==> config.mk <==
export PLATFORM = ihp-sg13g2
export DESIGN_NAME = id_imm_ctrl
export DESIGN_NICKNAME = d
export VERILOG_FILES = /design/src/rtl/id_imm_ctrl.sv
export SDC_FILE = /design/constraint.sdc
export NUM_CORES = 1
export LEC_CHECK = 0
export ABC_AREA = 0
export BUFFER_PORTS_ARGS = -buffer_cell sg13g2_buf_2
export CORE_MARGIN = 24
export CORE_UTILIZATION = 61
export DETAILED_ROUTE_END_ITERATION = 10
export GPL_TIMING_DRIVEN = 1
export HOLD_SLACK_MARGIN = 0.05
export PLACE_DENSITY = 0.91
export SLEW_MARGIN = 10
export SYNTH_ARGS = -nofsm -noshare
export SYNTH_HDL_FRONTEND = slang
export SYNTH_SLANG_ARGS = --single-unit
==> constraint.sdc <==
create_clock -name clock_in -period 2.7 [get_ports clock_in]
set_input_delay 0.135 -clock clock_in [delete_from_list [all_inputs] [get_ports clock_in]]
set_output_delay 0.135 -clock clock_in [all_outputs]
set_load 0.02 [all_outputs]
==> src/rtl/id_imm_ctrl.sv <==
// Decode-stage holding buffer with immediate-type pre-decode.
// Holds up to two fetched instructions in order. The immediate type is
// decoded once, when a word is accepted, and then travels with the word.
// An issued-instruction counter tracks every handshake toward execute.

module id_imm_ctrl #(
   parameter int CNT_WIDTH = 16
) (
   input  logic                 clock_in,
   input  logic                 reset_in,
   input  logic                 flush_in,
   input  logic                 if_valid_in,
   input  logic [31:0]          if_ins_in,
   output logic                 if_ready_out,
   input  logic                 ex_ready_in,
   output logic                 ex_valid_out,
   output logic [31:0]          ins_out,
   output logic [2:0]           imm_gen_unit_type_out,
   output logic                 illegal_out,
   output logic [CNT_WIDTH-1:0] issue_count_out
);

   typedef enum logic [1:0] {
      EMPTY = 2'd0,
      ONE   = 2'd1,
      TWO   = 2'd2
   } state_t;

   localparam logic [31:0] NOP_INS = 32'h0000_0013;
   localparam logic [2:0]  TYPE_I    = 3'b000;
   localparam logic [2:0]  TYPE_S    = 3'b001;
   localparam logic [2:0]  TYPE_B    = 3'b010;
   localparam logic [2:0]  TYPE_U    = 3'b011;
   localparam logic [2:0]  TYPE_J    = 3'b100;
   localparam logic [2:0]  TYPE_NONE = 3'b111;

   state_t               state_q, state_d;
   logic [31:0]          headIns_q, headIns_d;
   logic [2:0]           headType_q, headType_d;
   logic                 headIll_q, headIll_d;
   logic [31:0]          tailIns_q, tailIns_d;
   logic [2:0]           tailType_q, tailType_d;
   logic                 tailIll_q, tailIll_d;
   logic [CNT_WIDTH-1:0] count_q, count_d;

   logic       accept;
   logic       issue;
   logic [2:0] newType;
   logic       newIll;

   // Opcode to immediate-type lookup; unknown opcodes are flagged illegal
   // but otherwise flow through the buffer like any other word.
   always_comb begin
      newType = TYPE_NONE;
      newIll  = 1'b0;
      unique case (if_ins_in[6:0])
         7'b0010011, 7'b0000011, 7'b1100111,
         7'b0001111, 7'b1110011: newType = TYPE_I;
         7'b0100011:             newType = TYPE_S;
         7'b1100011:             newType = TYPE_B;
         7'b0110111, 7'b0010111: newType = TYPE_U;
         7'b1101111:             newType = TYPE_J;
         7'b0110011:             newType = TYPE_NONE;
         default: begin
            newType = TYPE_NONE;
            newIll  = 1'b1;
         end
      endcase
   end

   // Handshakes depend only on registered state, so ex_ready_in never
   // reaches if_ready_out combinationally. Empty buffer shows a NOP.
   assign if_ready_out          = (state_q != TWO);
   assign ex_valid_out          = (state_q != EMPTY);
   assign ins_out               = ex_valid_out ? headIns_q  : NOP_INS;
   assign imm_gen_unit_type_out = ex_valid_out ? headType_q : TYPE_NONE;
   assign illegal_out           = ex_valid_out & headIll_q;
   assign issue_count_out       = count_q;
   assign accept                = if_valid_in & if_ready_out;
   assign issue                 = ex_valid_out & ex_ready_in;

   // Next-state logic: flush empties the buffer and drops any accept, but a
   // same-cycle issue has already happened downstream and is still counted.
   always_comb begin
      state_d    = state_q;
      headIns_d  = headIns_q;
      headType_d = headType_q;
      headIll_d  = headIll_q;
      tailIns_d  = tailIns_q;
      tailType_d = tailType_q;
      tailIll_d  = tailIll_q;
      count_d    = count_q + CNT_WIDTH'(issue);
      if (flush_in) begin
         state_d = EMPTY;
      end else begin
         unique case (state_q)
            EMPTY: begin
               if (accept) begin
                  state_d    = ONE;
                  headIns_d  = if_ins_in;
                  headType_d = newType;
                  headIll_d  = newIll;
               end
            end
            ONE: begin
               if (accept && issue) begin
                  headIns_d  = if_ins_in;
                  headType_d = newType;
                  headIll_d  = newIll;
               end else if (accept) begin
                  state_d    = TWO;
                  tailIns_d  = if_ins_in;
                  tailType_d = newType;
                  tailIll_d  = newIll;
               end else if (issue) begin
                  state_d = EMPTY;
               end
            end
            TWO: begin
               if (issue) begin
                  state_d    = ONE;
                  headIns_d  = tailIns_q;
                  headType_d = tailType_q;
                  headIll_d  = tailIll_q;
               end
            end
            default: state_d = EMPTY;
         endcase
      end
   end

   // State register with synchronous reset taking priority over everything.
   always_ff @(posedge clock_in) begin
      if (reset_in) begin
         state_q    <= EMPTY;
         headIns_q  <= NOP_INS;
         headType_q <= TYPE_NONE;
         headIll_q  <= 1'b0;
         tailIns_q  <= NOP_INS;
         tailType_q <= TYPE_NONE;
         tailIll_q  <= 1'b0;
         count_q    <= '0;
      end else begin
         state_q    <= state_d;
         headIns_q  <= headIns_d;
         headType_q <= headType_d;
         headIll_q  <= headIll_d;
         tailIns_q  <= tailIns_d;
         tailType_q <= tailType_d;
         tailIll_q  <= tailIll_d;
         count_q    <= count_d;
      end
   end

endmodule
==> results of run 1 <==
==> metrics by stage <==
stage	hold slack, ns	util [%]
floorplan	0.194	-
global placement	0.285	74.0
detailed placement	0.291	74.0
CTS	0.0739	81.1
global route	0.0906	81.1
finish	0.0901	81.1
==> worst max-delay path, stage by stage (launching register included) <==
cell,delay (ns)
sg13g2_dfrbpq_1,0.26
sg13g2_or2_2,0.14
sg13g2_buf_1,0.15
sg13g2_buf_1,0.19
sg13g2_buf_1,0.17
sg13g2_buf_1,0.18
sg13g2_and2_1,0.14
sg13g2_buf_2,0.11
==> power groups by stage <==
| stage | sequential, W | clock (W) | combinational (W) |
|---|---|---|---|
| 5_1_grt | 0.00185 | 0.000849 | 0.000238 |
| 4_1_cts | 0.00184 | 0.000795 | 0.000210 |
| 6_report | 0.00184 | 0.000783 | 0.000216 |
| 3_5_place_dp | 0.00186 | 0 | 0.000179 |
| 2_1_floorplan | 0.00186 | 0 | 0.000126 |
| 3_3_place_gp | 0.00186 | 0 | 0.000172 |
==> state kept, by name (all words and copies together) (netlist names) <==
| name | flops |
|---|---|
| headIll_q | 1 |
| state_q | 2 |
| headIns_q | 32 |
| issue_count_out | 16 |
| tailType_q | 3 |
| headType_q | 3 |
| tailIll_q | 1 |
| tailIns_q | 32 |
==> metal layers <==
| layer | vias to the layer above | part of all wire [%] | global-route usage, % | wire [um] |
|---|---|---|---|---|
| Metal5 | - | 0.16 | 0 | 29 |
| Metal4 | 4 | 4.3 | 0.254 | 756 |
| Metal3 | 139 | 39 | 11.7 | 6910 |
| Metal2 | 1885 | 56 | 23.2 | 9890 |
| Metal1 | 2199 | - | - | - |
==> synthesized netlist by cell type <==
| cell | n |
|---|---|
| sg13g2_xor2_1 | 9 |
| sg13g2_nand2b_1 | 13 |
| sg13g2_nor4_2 | 1 |
| sg13g2_and3_1 | 1 |
| sg13g2_xnor2_1 | 4 |
| sg13g2_or3_1 | 1 |
| sg13g2_nand3_1 | 10 |
| sg13g2_nor3_1 | 32 |
| sg13g2_buf_2 | 12 |
| sg13g2_buf_4 | 3 |
| sg13g2_buf_1 | 25 |
| sg13g2_nor4_1 | 3 |
| sg13g2_a21o_1 | 3 |
| sg13g2_nand4_1 | 6 |
| sg13g2_nand2_1 | 73 |
| sg13g2_mux2_1 | 36 |
| sg13g2_nand2b_2 | 1 |
| sg13g2_o21ai_1 | 12 |
| sg13g2_buf_16 | 1 |
| sg13g2_or2_1 | 7 |
| sg13g2_and4_1 | 2 |
| sg13g2_or2_2 | 1 |
| sg13g2_dfrbpq_1 | 90 |
| sg13g2_a21oi_1 | 38 |
| sg13g2_nor2b_1 | 10 |
| sg13g2_tiehi | 1 |
| sg13g2_inv_1 | 7 |
| sg13g2_or4_1 | 1 |
| sg13g2_a22oi_1 | 3 |
| sg13g2_nand3b_1 | 1 |
| sg13g2_a221oi_1 | 1 |
| sg13g2_nor2b_2 | 1 |
| sg13g2_buf_8 | 3 |
| sg13g2_and2_1 | 34 |
| sg13g2_nor2_1 | 87 |
==> worst max-delay path by stage <==
stage / end / slack (ns) / cells past startpoint
CTS: ins_out[3] / 0.92 / 7
global route: ins_out[3] / 0.76 / 7
global placement: headIns_q[4]$_SDFFE_PP1P_ / 1.21 / 8
finish: ins_out[3] / 0.90 / 7
detailed placement: headIns_q[0]$_SDFFE_PP1P_ / 1.16 / 8
floorplan: issue_count_out[11]$_SDFF_PP0_ / 1.49 / 6
==> repair_timing <==
| item | in CTS | in global routing |
|---|---|---|
| hold endpoints to repair | 34 | 0 |
| hold buffers | 33 | 0 |
| resized for setup | 0 | 0 |
==> cells by family (layout without fill, tap and decap cells) <==
group	after synthesis	in the layout	share of synthesized area, %
AOI/OAI and AO/OA	57	57	6.23
xor gates and xnor gates	13	13	2.18
buffers and inverters	51	198	5.64
DFF	90	90	51.0
muxes	36	36	7.55
other	1	90	0.0839
and+or+nand+nor	285	285	27.3
==> layout make-up <==
cell class | count | area [um2] | share of cell area [%]
Multi-Input combinational cell | 391 | 3740 | 34.2
Clock buffer | 17 | 392 | 3.58
Clock inverter | 6 | 32.7 | 0.298
Tie cell | 90 | 653 | 5.97
Timing Repair Buffer | 168 | 1680 | 15.4
Sequential cell | 90 | 4410 | 40.3
Inverter | 7 | 38.1 | 0.348
==> results summary, run 1 <==
The worst hold path begins at if_ins_in[0]. The number of stages on the worst hold path is 3. The worst endpoint data arrival time is 1.66 ns.

The die area is between 20000 and 30000 um2. The via count of the first global-routing pass is 4271. After global routing the overflow that remains totals 0.

The CTS tree is built. Setup repair after global routing left no endpoint under its margin. The wire length per cell is ~23 um. The worst setup path is launched from a register. The transition time at the pin with the least slew margin came out at around 0.37 ns.

In the final timing run, aggregate negative setup slack is 0 ns. The share of final-layout standard cells stronger than drive strength 1 came out at 14.4%. The end of the worst register-to-register path is headIns_q[1]$_SDFFE_PP1P_. The minimum clock period is 1.80 ns. 0 antenna diodes ended up in the layout. sg13g2_dfrbpq_1 takes more of the synthesized area than any other cell. The slack of the worst reg-to-reg path came out at 1.14 ns. In this run the critical register-to-register path is launched from state_q[1]$_SDFFE_PP0P_.

Overall power consumption after layout is estimated at 0.00284 W. Across every metal layer, demand over resource in global routing totals roughly 8.5%. Relative to the synthesized area, the layout overhead comes to 26.6%. Routability-driven placement finished with a final weighted congestion of 0.527.

The part of the power in the clock network came out at 27.5%. The tightest min-delay check is of the input pin to register type. The total I/O pin count is 91. The run finished, with violations left.

The die height came out at between 150 and 200 um. The detailed-routing iteration count for the pre-antenna-repair pass is 4. The clock latency on the worst-skew pair is 0.33 ns. The placed cell area is about 10000 um2. The highest attainable clock frequency came out at 556 MHz. The share of total power in combinational logic came out at 7.6%. The remaining antenna violation count came out at 0. The horizontal die dimension came out at 167 um.

In this run the power spent charging and discharging nets is 0.000460 W. The ratio of total power to cell area is 260 nW/um2. The count of state elements after synthesis came out at 90.

The filler cell count is 536. The switching portion of total power is 16.2%. The final setup slack of the worst path came out at 0.901 ns. The share of total power dissipated in sequential elements is 64.9%. CTS placed an instance of sg13g2_buf_4 at the clock tree root.

Detailed routing inserted a total of 4227 vias. The total number of nets in the final design is 802. The part of the cycle the worst path needs came out at between 60% and 70%.

In this run the number of H-tree levels came out at 4. The setup fix buffers added after clock tree synthesis came out at 0. The count of buffers inserted at the top-level ports is 90. STA classifies the critical path endpoint as an output port. The count of final max-slew check failures was 0. The worst setup path is of the register to output port kind. The final hold violation count is 0. The number of distinct library cells after synthesis came out at 35. The top cell types in the final layout, fill and taps aside, are sg13g2_dfrbpq_1 (90), sg13g2_tiehi (90), sg13g2_buf_2 (90).

The DRC violation total after the first TritonRoute iteration came out at around 170. The post-synthesis instance area came out at 8650 um2. The initial antenna violation count came out at 0. The clock arrives with 0.00209 ns of skew. The area of all placed cells without fillers is 10900 um2.

The part of the Yosys area used for sequential elements came out at between 50% and 60%. Yosys attributes the largest share of cell area to sg13g2_dfrbpq_1 (51%), sg13g2_mux2_1 (7.6%), sg13g2_nor2_1 (7.3%). The checks that failed: max-fanout violations.

The number of well taps came out at 0. The synthesized netlist cell count came out at 533. Of the post-synthesis cell area, the dominant cell type holds 51.0%. The number of placed cells counting well taps came out at around 710. The worst setup slack after placement is between 1 and 1.5 ns. The worst-case headroom to the max-slew limit came out at 85.1%. The final cell count without fillers is 769. The count of standard-cell rows is 30. The max-capacitance violation count is 0. After detailed routing, the number of remaining DRC violations is 0. The most critical setup path has its startpoint at state_q[1]$_SDFFE_PP0P_.

The final wirelength came out at 17600 um. The worst path required time came out at ~2.6 ns. The largest fanout on the critical path came out at 8.

The post-detailed-placement half-perimeter wirelength is about 13000 um. The leakage component of the power is 230 nW. The maximum clock path buffer count is 2. The worst reg2reg path depth came out at 7. The effective utilization at floorplan came out at about 64%.

The max-fanout violation count came out at 1. The worst voltage drop across the vdd grid came out at 3.36 mV. The clock buffer count from CTS is 17. The core area came out at 13500 um2. The clock-pin slew of the registers on the worst-case setup and hold paths came out at 0.03 ns. The setup violation total in the final timing report is 0. The tree built by TritonCTS fans out to 90 sinks. Entering global routing, the biggest net connects 17 pins. The internal portion of total power is between 0.002 and 0.0025 W.

The first-pass GRT wire length came out at approximately 28000 um. For this run, the number of Yosys warnings is 1. The path with the worst hold slack has its endpoint at tailIns_q[0]$_SDFFE_PP1P_. The vias per cell came out at approximately 5.5. The mean area per synthesized cell is 16.2 um2.
No activity file was read; power rests on OpenSTA's default activity.
==> inputs of run 2 (changes only) <==
--- a/config.mk
+++ b/config.mk
@@ -8,11 +8,11 @@
 export ABC_AREA = 0
 export BUFFER_PORTS_ARGS = -buffer_cell sg13g2_buf_2
 export CORE_MARGIN = 24
-export CORE_UTILIZATION = 61
+export CORE_UTILIZATION = 56
 export DETAILED_ROUTE_END_ITERATION = 10
 export GPL_TIMING_DRIVEN = 1
 export HOLD_SLACK_MARGIN = 0.05
-export PLACE_DENSITY = 0.91
+export PLACE_DENSITY = 0.84
 export SLEW_MARGIN = 10
 export SYNTH_ARGS = -nofsm -noshare
 export SYNTH_HDL_FRONTEND = slang
==> constraint.sdc (replaced) <==
create_clock -name clock_in -period 1.9 [get_ports clock_in]
set_input_delay 0.095 -clock clock_in [delete_from_list [all_inputs] [get_ports clock_in]]
set_output_delay 0.095 -clock clock_in [all_outputs]
set_load 0.02 [all_outputs]
==> run 2 against run 1 <==
- the run still ends with max-fanout violations unresolved
- die area rose by 6.3%
- critical endpoint is now ins_out[30]
- sequential share of layout area fell by 0.36 points
- first-iteration DRC count rose by 44%
- core utilization fell by 7.4 points
- worst hold slack got worse by 0.013 ns
- total power rose by 43%
- final cell count rose by 1.0%
- global-route usage barely moved
- wire length rose by 1.9%
- cell area rose by 0.91%
- clock power rose by 43%
==> results summary, run 2 (synthesized netlist as in run 1, its figures left out) <==
Setup repair after global routing left no endpoint under its margin. The worst setup path is of the register to output port kind. The run finished, with violations left. The count of buffers inserted at the top-level ports came out at 90 (unchanged).

The remaining antenna violation count came out at 0 (unchanged). The total number of nets in the final design came out at 810 (+1.0%). The area of all placed cells without fillers is 11000 um2 (+0.91%).

The number of buffers inserted by hold repair at cts came out at 35 (+6.1%). The global router's overall resource usage came out at 8.42% (-0.039 points). The DRC violation total after the first TritonRoute iteration came to 247 (+44%). The worst path required time is 1.80 ns (-0.77 ns). The clock-pin slew of the registers on the worst-case setup and hold paths came to 0.03 ns (about the same). The maximum cell stage delay along the critical path is 0.26 ns (about the same).

The final setup slack of the worst path is 0.256 ns (-0.646 ns). The maximum clock path buffer count is 2 (unchanged). The worst setup slack after placement came out at 0.442 ns (-0.718 ns). The vias per cell is 5.48 (-0.33%). The worst setup skew after layout was 0.00328 ns (+0.00119 ns). The residual overflow from global routing is 0 (unchanged).

The leading cell type in the layout, fill and taps excluded is sg13g2_buf_2. The max-fanout violation count came to 1 (unchanged). The checks that failed: max-fanout violations.

The post-route total power came out at 0.00405 W (+43%). The root buffer cell chosen for the clock tree is sg13g2_buf_4. The min-delay analysis places its worst path in the category input pin to register. Static timing analysis puts the maximum clock frequency at 608 MHz. The die height is 172 um (+3.1%). The placed cell area is 10100 um2 (+0.67%).

The max-capacitance violation count was 0 (unchanged). The critical path capture point type is an output port. The first-pass GRT wire length is 28600 um (+3.7%). The placer's final routability congestion estimate is 0.517 (-1.9%). In this design, the critical path's most frequently occurring cell is sg13g2_buf_1.

The final hold violation count came out at 0 (unchanged). The footprint of the multi-input gates came out at 3740 um2 (unchanged). The filler cell count came to 683 (+27%). The worst setup path is launched from a register. The post-detailed-placement half-perimeter wirelength came to 13900 um (+4.8%). The setup fix buffers added after clock tree synthesis was 0 (unchanged). The final wirelength is 17900 um (+1.9%). The post-CTS resize count is 0 (unchanged). The count of inserted antenna diode cells is 0 (unchanged). The worst-case headroom to the max-slew limit is 84.1% (-1.0 points). In the layout the commonest cells are sg13g2_buf_2 (94), sg13g2_dfrbpq_1 (90), sg13g2_tiehi (90). The part of the cycle the worst path needs is 86.5%. The clock latency on the worst-skew pair was 0.33 ns (about the same). The transition time at the pin with the least slew margin is 0.399 ns (+0.0259 ns).

The setup violation total in the final timing report came to 0 (unchanged). The worst path in the final design needs a cycle of ~1.6 ns, including I/O delays and setup. The area taken by flip-flops and latches came out at 4410 um2 (unchanged). The horizontal die dimension is 172 um (+3.1%). The share of final-layout standard cells stronger than drive strength 1 came out at 14.9% (+0.49 points). The wire length per cell is 23.1 um (+0.86%).

TritonCTS built the clock tree. The slowest stage of the critical path is the sg13g2_dfrbpq_1 cell. The effective utilization at floorplan came out at 57.7% (-6.3 points). The largest fanout on the critical path came to 8 (unchanged).

The number of levels in the clock H-tree is 4 (unchanged). The total I/O pin count is 91 (unchanged). The via count of the first global-routing pass is 4370 (+2.3%).

Relative to the synthesized area, the layout overhead comes to 27.8%. Walking the worst path, the cells encountered are or2_2, buf_1, buf_1, buf_1, and2_1, buf_2. The post-detailed-route DRC marker count came out at 0 (unchanged). The via count is 4257 (+0.71%). The initial antenna violation count is 0 (unchanged). The maximum number of pins on one net before global-route repair came out at 17 (unchanged). The final design utilization came out at 73.8% (-7.4 points). The count of standard-cell rows is 32 (+6.7%). The ratio of total power to cell area is 367 nW/um2 (+41%). The worst voltage drop across the vdd grid was 5.08 mV (+51%).

The worst endpoint data arrival time is 1.55 ns (-0.11 ns). The number of well taps came to 0 (unchanged). The number of clock sinks is 90 (unchanged).

The leakage component of the power was 314 nW (+36%). The count of final max-slew check failures was 0 (unchanged). The detailed-routing iteration count for the pre-antenna-repair pass came out at 4 (unchanged). The die area came out at 29700 um2 (+6.3%). The clock buffer count from CTS came out at 17 (unchanged). The core area is 15000 um2 (+11%).

The setup TNS after final layout came out at 0 ns (unchanged).
run 2: changes by cell type in the layout (fill, tap and decap cells not counted), sizes merged:
cell and delta:
buf +6, dlygate4sd3 +2
run 2: final timing paths:
path                                                  from                    endpoint  slack, ns  cells after the start
worst max-delay path               state_q[1]$_SDFFE_PP0P_                 ins_out[30]       0.26                      6
worst min-delay path                           if_valid_in     state_q[1]$_SDFFE_PP0P_       0.08                      4
worst max register to register     state_q[1]$_SDFFE_PP0P_  headIns_q[30]$_SDFFE_PP0P_       0.31                      7
worst min register to register  tailIns_q[22]$_SDFFE_PP0P_  tailIns_q[22]$_SDFFE_PP0P_       0.30                      2
run 2: where the power goes:
| part | total, W | internal [W] | switching [W] |
|---|---|---|---|
| registers | 0.00262 | 0.00260 | 0.0000200 |
| logic | 0.000313 | 0.000147 | 0.000165 |
| clock network | 0.00112 | 0.000644 | 0.000475 |
| total | 0.00405 | 0.00339 | 0.000660 |
run 2: routing by layer:
| layer | GRT usage (%) | wire length [um] | part of all wire, % |
|---|---|---|---|
| Metal2 | 23.3 | 10300 | 57 |
| Metal5 | 0 | 0 | 0 |
| Metal4 | 0 | 565 | 3.2 |
| Metal3 | 11.7 | 7090 | 40 |
run 2: cell type report:
class / count / area share, %
inverter: 7 / 0.345
sequential: 90 / 39.9
multi-input combinational: 391 / 33.9
tie: 90 / 5.91
timing repair buffer: 176 / 16.1
clock inverter: 6 / 0.296
clock buffer: 17 / 3.55
run 2: metrics by stage:
stage	instances	hold slack (ns)
CTS	777	0.0577
global placement	719	0.269
finish	777	0.0769
global route	777	0.0734
floorplan	622	0.154
detailed placement	719	0.274
run 2: worst max-delay path: cells and delay by family, from the launching register on:
family	cells	cell delay (ns)
buffers and inverters	4	0.66
and+or+nand+nor	2	0.30
DFF	1	0.26
==> inputs of run 3 (changes only) <==
--- a/config.mk
+++ b/config.mk
@@ -8,11 +8,11 @@
 export ABC_AREA = 0
 export BUFFER_PORTS_ARGS = -buffer_cell sg13g2_buf_2
 export CORE_MARGIN = 24
-export CORE_UTILIZATION = 56
+export CORE_UTILIZATION = 30
 export DETAILED_ROUTE_END_ITERATION = 10
 export GPL_TIMING_DRIVEN = 1
 export HOLD_SLACK_MARGIN = 0.05
-export PLACE_DENSITY = 0.84
+export PLACE_DENSITY = 0.54
 export SLEW_MARGIN = 10
 export SYNTH_ARGS = -nofsm -noshare
 export SYNTH_HDL_FRONTEND = slang
==> run 3 against run 2 <==
- the flow still finishes with violations (max-fanout violations)
- wire length is 1.3% lower
- via count decreased by 6.4%
- non-clock buffer count decreased by 2
- sequential power about the same
- total power grew 18%
- combinational power down 3%
- critical path depth stayed put
- clock power up 66%
- worst hold slack worse by 0.012 ns
- first-iteration DRC count down 27%
- global-route usage is 3.3 points lower
- critical endpoint is now ins_out[18]
==> results summary, run 3 (synthesized netlist as in run 1, its figures left out) <==
The footprint of the multi-input gates came out at 3740 um2 (unchanged). The clock buffer count from CTS came out at 17 (unchanged). The count of standard-cell rows came to 44 (+38%). The leakage component of the power is 1110 nW (+250%). Setup repair after global routing left no endpoint under its margin. The final reports fail on max-fanout violations.

The worst setup skew after layout came to 0.00273 ns (-0.000548 ns). The number of clock sinks came out at 90 (unchanged). The area of all placed cells without fillers came to 11400 um2 (+2.8%). The post-synthesis to final-layout area growth came out at 31.4%. The post-detailed-route DRC marker count is 0 (unchanged). The via count was 3984 (-6.4%). The final hold violation count came out at 0 (unchanged).

The length of routed Metal3 wiring is 8220 um (+16%). The class of the most critical hold timing path is input pin to register. The highest attainable clock frequency came to 614 MHz (+1.0%).

The clock-pin slew of the registers on the worst-case setup and hold paths was 0.03 ns (about the same). The final wirelength came out at 17700 um (-1.3%). The final setup slack of the worst path is 0.272 ns (+0.0163 ns). The critical path capture point type is an output port. The global router's overall resource usage is 5.15% (-3.3 points). The clock latency on the worst-skew pair is 0.30 ns (-0.03 ns). The wire length on Metal2 is 9320 um (-9.3%). The tightest hold margin is 0.0650 ns (-0.0119 ns).

The vias per cell is 5.14 (-6.2%). The CTS tree is built. STA classifies the critical path startpoint as a register. The filler cell count came out at 1793 (+160%).

The effective utilization at floorplan is 30.7% (-27 points). The max-fanout violation count is 1 (unchanged). The setup violation total in the final timing report came out at 0 (unchanged).

The initial antenna violation count came out at 0 (unchanged). The flow ran to the end, but the final reports show violations. The largest fanout on the critical path came to 8 (unchanged).

The core area is 28200 um2 (+88%). The post-detailed-placement half-perimeter wirelength came to 14200 um (+2.1%). The worst voltage drop across the vdd grid is 5.23 mV (+3.0%).

The die height came out at 218 um (+26%). The total length of routed Metal4 wires came out at 147 um (-74%). The library cells used most frequently in the layout, excluding fill and tap cells, are sg13g2_buf_2 (95), sg13g2_dfrbpq_1 (90), sg13g2_tiehi (90). The worst path required time came out at 1.80 ns (about the same). The placer's final routability congestion estimate came out at 0.520 (+0.50%). The setup TNS after final layout came out at 0 ns (unchanged). The area taken by flip-flops and latches was 4410 um2 (unchanged). The worst-case headroom to the max-slew limit is 86.8% (+2.7 points). The setup path with the least slack is of type register to output port. The share of final-layout standard cells stronger than drive strength 1 is 15.0% (+0.039 points).

The total number of nets in the final design came out at 808 (-0.25%). The placed cell area came out at 10000 um2 (-0.14%). The ratio of total power to cell area is 421 nW/um2 (+15%). The residual overflow from global routing is 0 (unchanged). The minimum clock period was 1.63 ns (-0.0163 ns). The wire length per cell came out at 22.8 um (-1.1%). The first-pass GRT wire length is 28100 um (-1.8%). The via count of the first global-routing pass came to 4336 (-0.78%). The part of the cycle the worst path needs came to 85.7% (-0.86 points).

The number of well taps is 0 (unchanged). The post-CTS resize count was 0 (unchanged). The final design utilization came out at 40.3% (-33 points). The maximum number of pins on one net before global-route repair was 17 (unchanged). The number of levels in the clock H-tree came to 4 (unchanged).

The transition time at the pin with the least slew margin is 0.331 ns (-0.0678 ns). The DRC violation total after the first TritonRoute iteration was 180 (-27%). The maximum clock path buffer count is 2 (unchanged).

The horizontal die dimension is 218 um (+26%). The total I/O pin count is 91 (unchanged). The setup fix buffers added after clock tree synthesis came out at 0 (unchanged). The die area is 47400 um2 (+60%).

The remaining antenna violation count is 0 (unchanged). The detailed-routing iteration count for the pre-antenna-repair pass is 4 (unchanged). The count of final max-slew check failures is 0 (unchanged). The count of inserted antenna diode cells is 0 (unchanged). The root buffer cell chosen for the clock tree is sg13g2_buf_8. The count of buffers inserted at the top-level ports came out at 90 (unchanged).

The max-capacitance violation count is 0 (unchanged). The worst setup slack after placement was 0.524 ns (+0.0820 ns). The worst endpoint data arrival time is 1.53 ns (-0.02 ns). The leading cell type in the layout, fill and taps excluded is sg13g2_buf_2.
run 3: critical path, cell delays in order (launching register included):
cell and delay, ns:
sg13g2_dfrbpq_1 0.25, sg13g2_or2_2 0.16, sg13g2_buf_1 0.18, sg13g2_buf_1 0.21, sg13g2_buf_1 0.20, sg13g2_and2_1 0.13
sg13g2_buf_2 0.10
run 3: routing by layer:
| metal | vias to the layer above | track usage (%) | share of wire [%] |
|---|---|---|---|
| Metal3 | 37 | 8.90 | 46 |
| Metal2 | 1738 | 12.0 | 53 |
| Metal4 | 0 | 0 | 0.83 |
| Metal1 | 2209 | - | - |
| Metal5 | - | 0 | 0 |
run 3: timing repair:
action	CTS	global route
endpoints found under the setup margin	0	0
endpoints found under the hold margin	33	0
hold buffers	33	0
run 3: through the flow:
step	instances	total power, W
2_1_floorplan	622	0.00282
3_3_place_gp	719	0.00290
3_5_place_dp	719	0.00291
4_1_cts	775	0.00484
5_1_grt	775	0.00495
6_report	775	0.00478
run 3: power by group:
part	internal, W	switching, W	total [W]
Clock	0.00127	0.000588	0.00186
Combinational	0.000144	0.000159	0.000303
Sequential	0.00260	0.0000179	0.00262
Total	0.00402	0.000765	0.00478
run 3: worst paths after layout:
kind,slack (ns),endpoint,cells past startpoint,from
max,0.27,ins_out[18],6,state_q[1]$_SDFFE_PP0P_
min,0.07,issue_count_out[10]$_SDFF_PP0_,3,reset_in
max reg2reg,0.52,headIns_q[3]$_SDFFE_PP0P_,6,state_q[1]$_SDFFE_PP0P_
min reg2reg,0.30,tailIns_q[3]$_SDFFE_PP0P_,2,tailIns_q[3]$_SDFFE_PP0P_
run 3: layout make-up:
class / count / share of cell area (%)
clock buffer: 17 / 6.60
timing repair buffer: 174 / 15.3
multi-input combinational: 391 / 32.9
clock inverter: 6 / 0.287
tie: 90 / 5.75
sequential: 90 / 38.8
inverter: 7 / 0.335
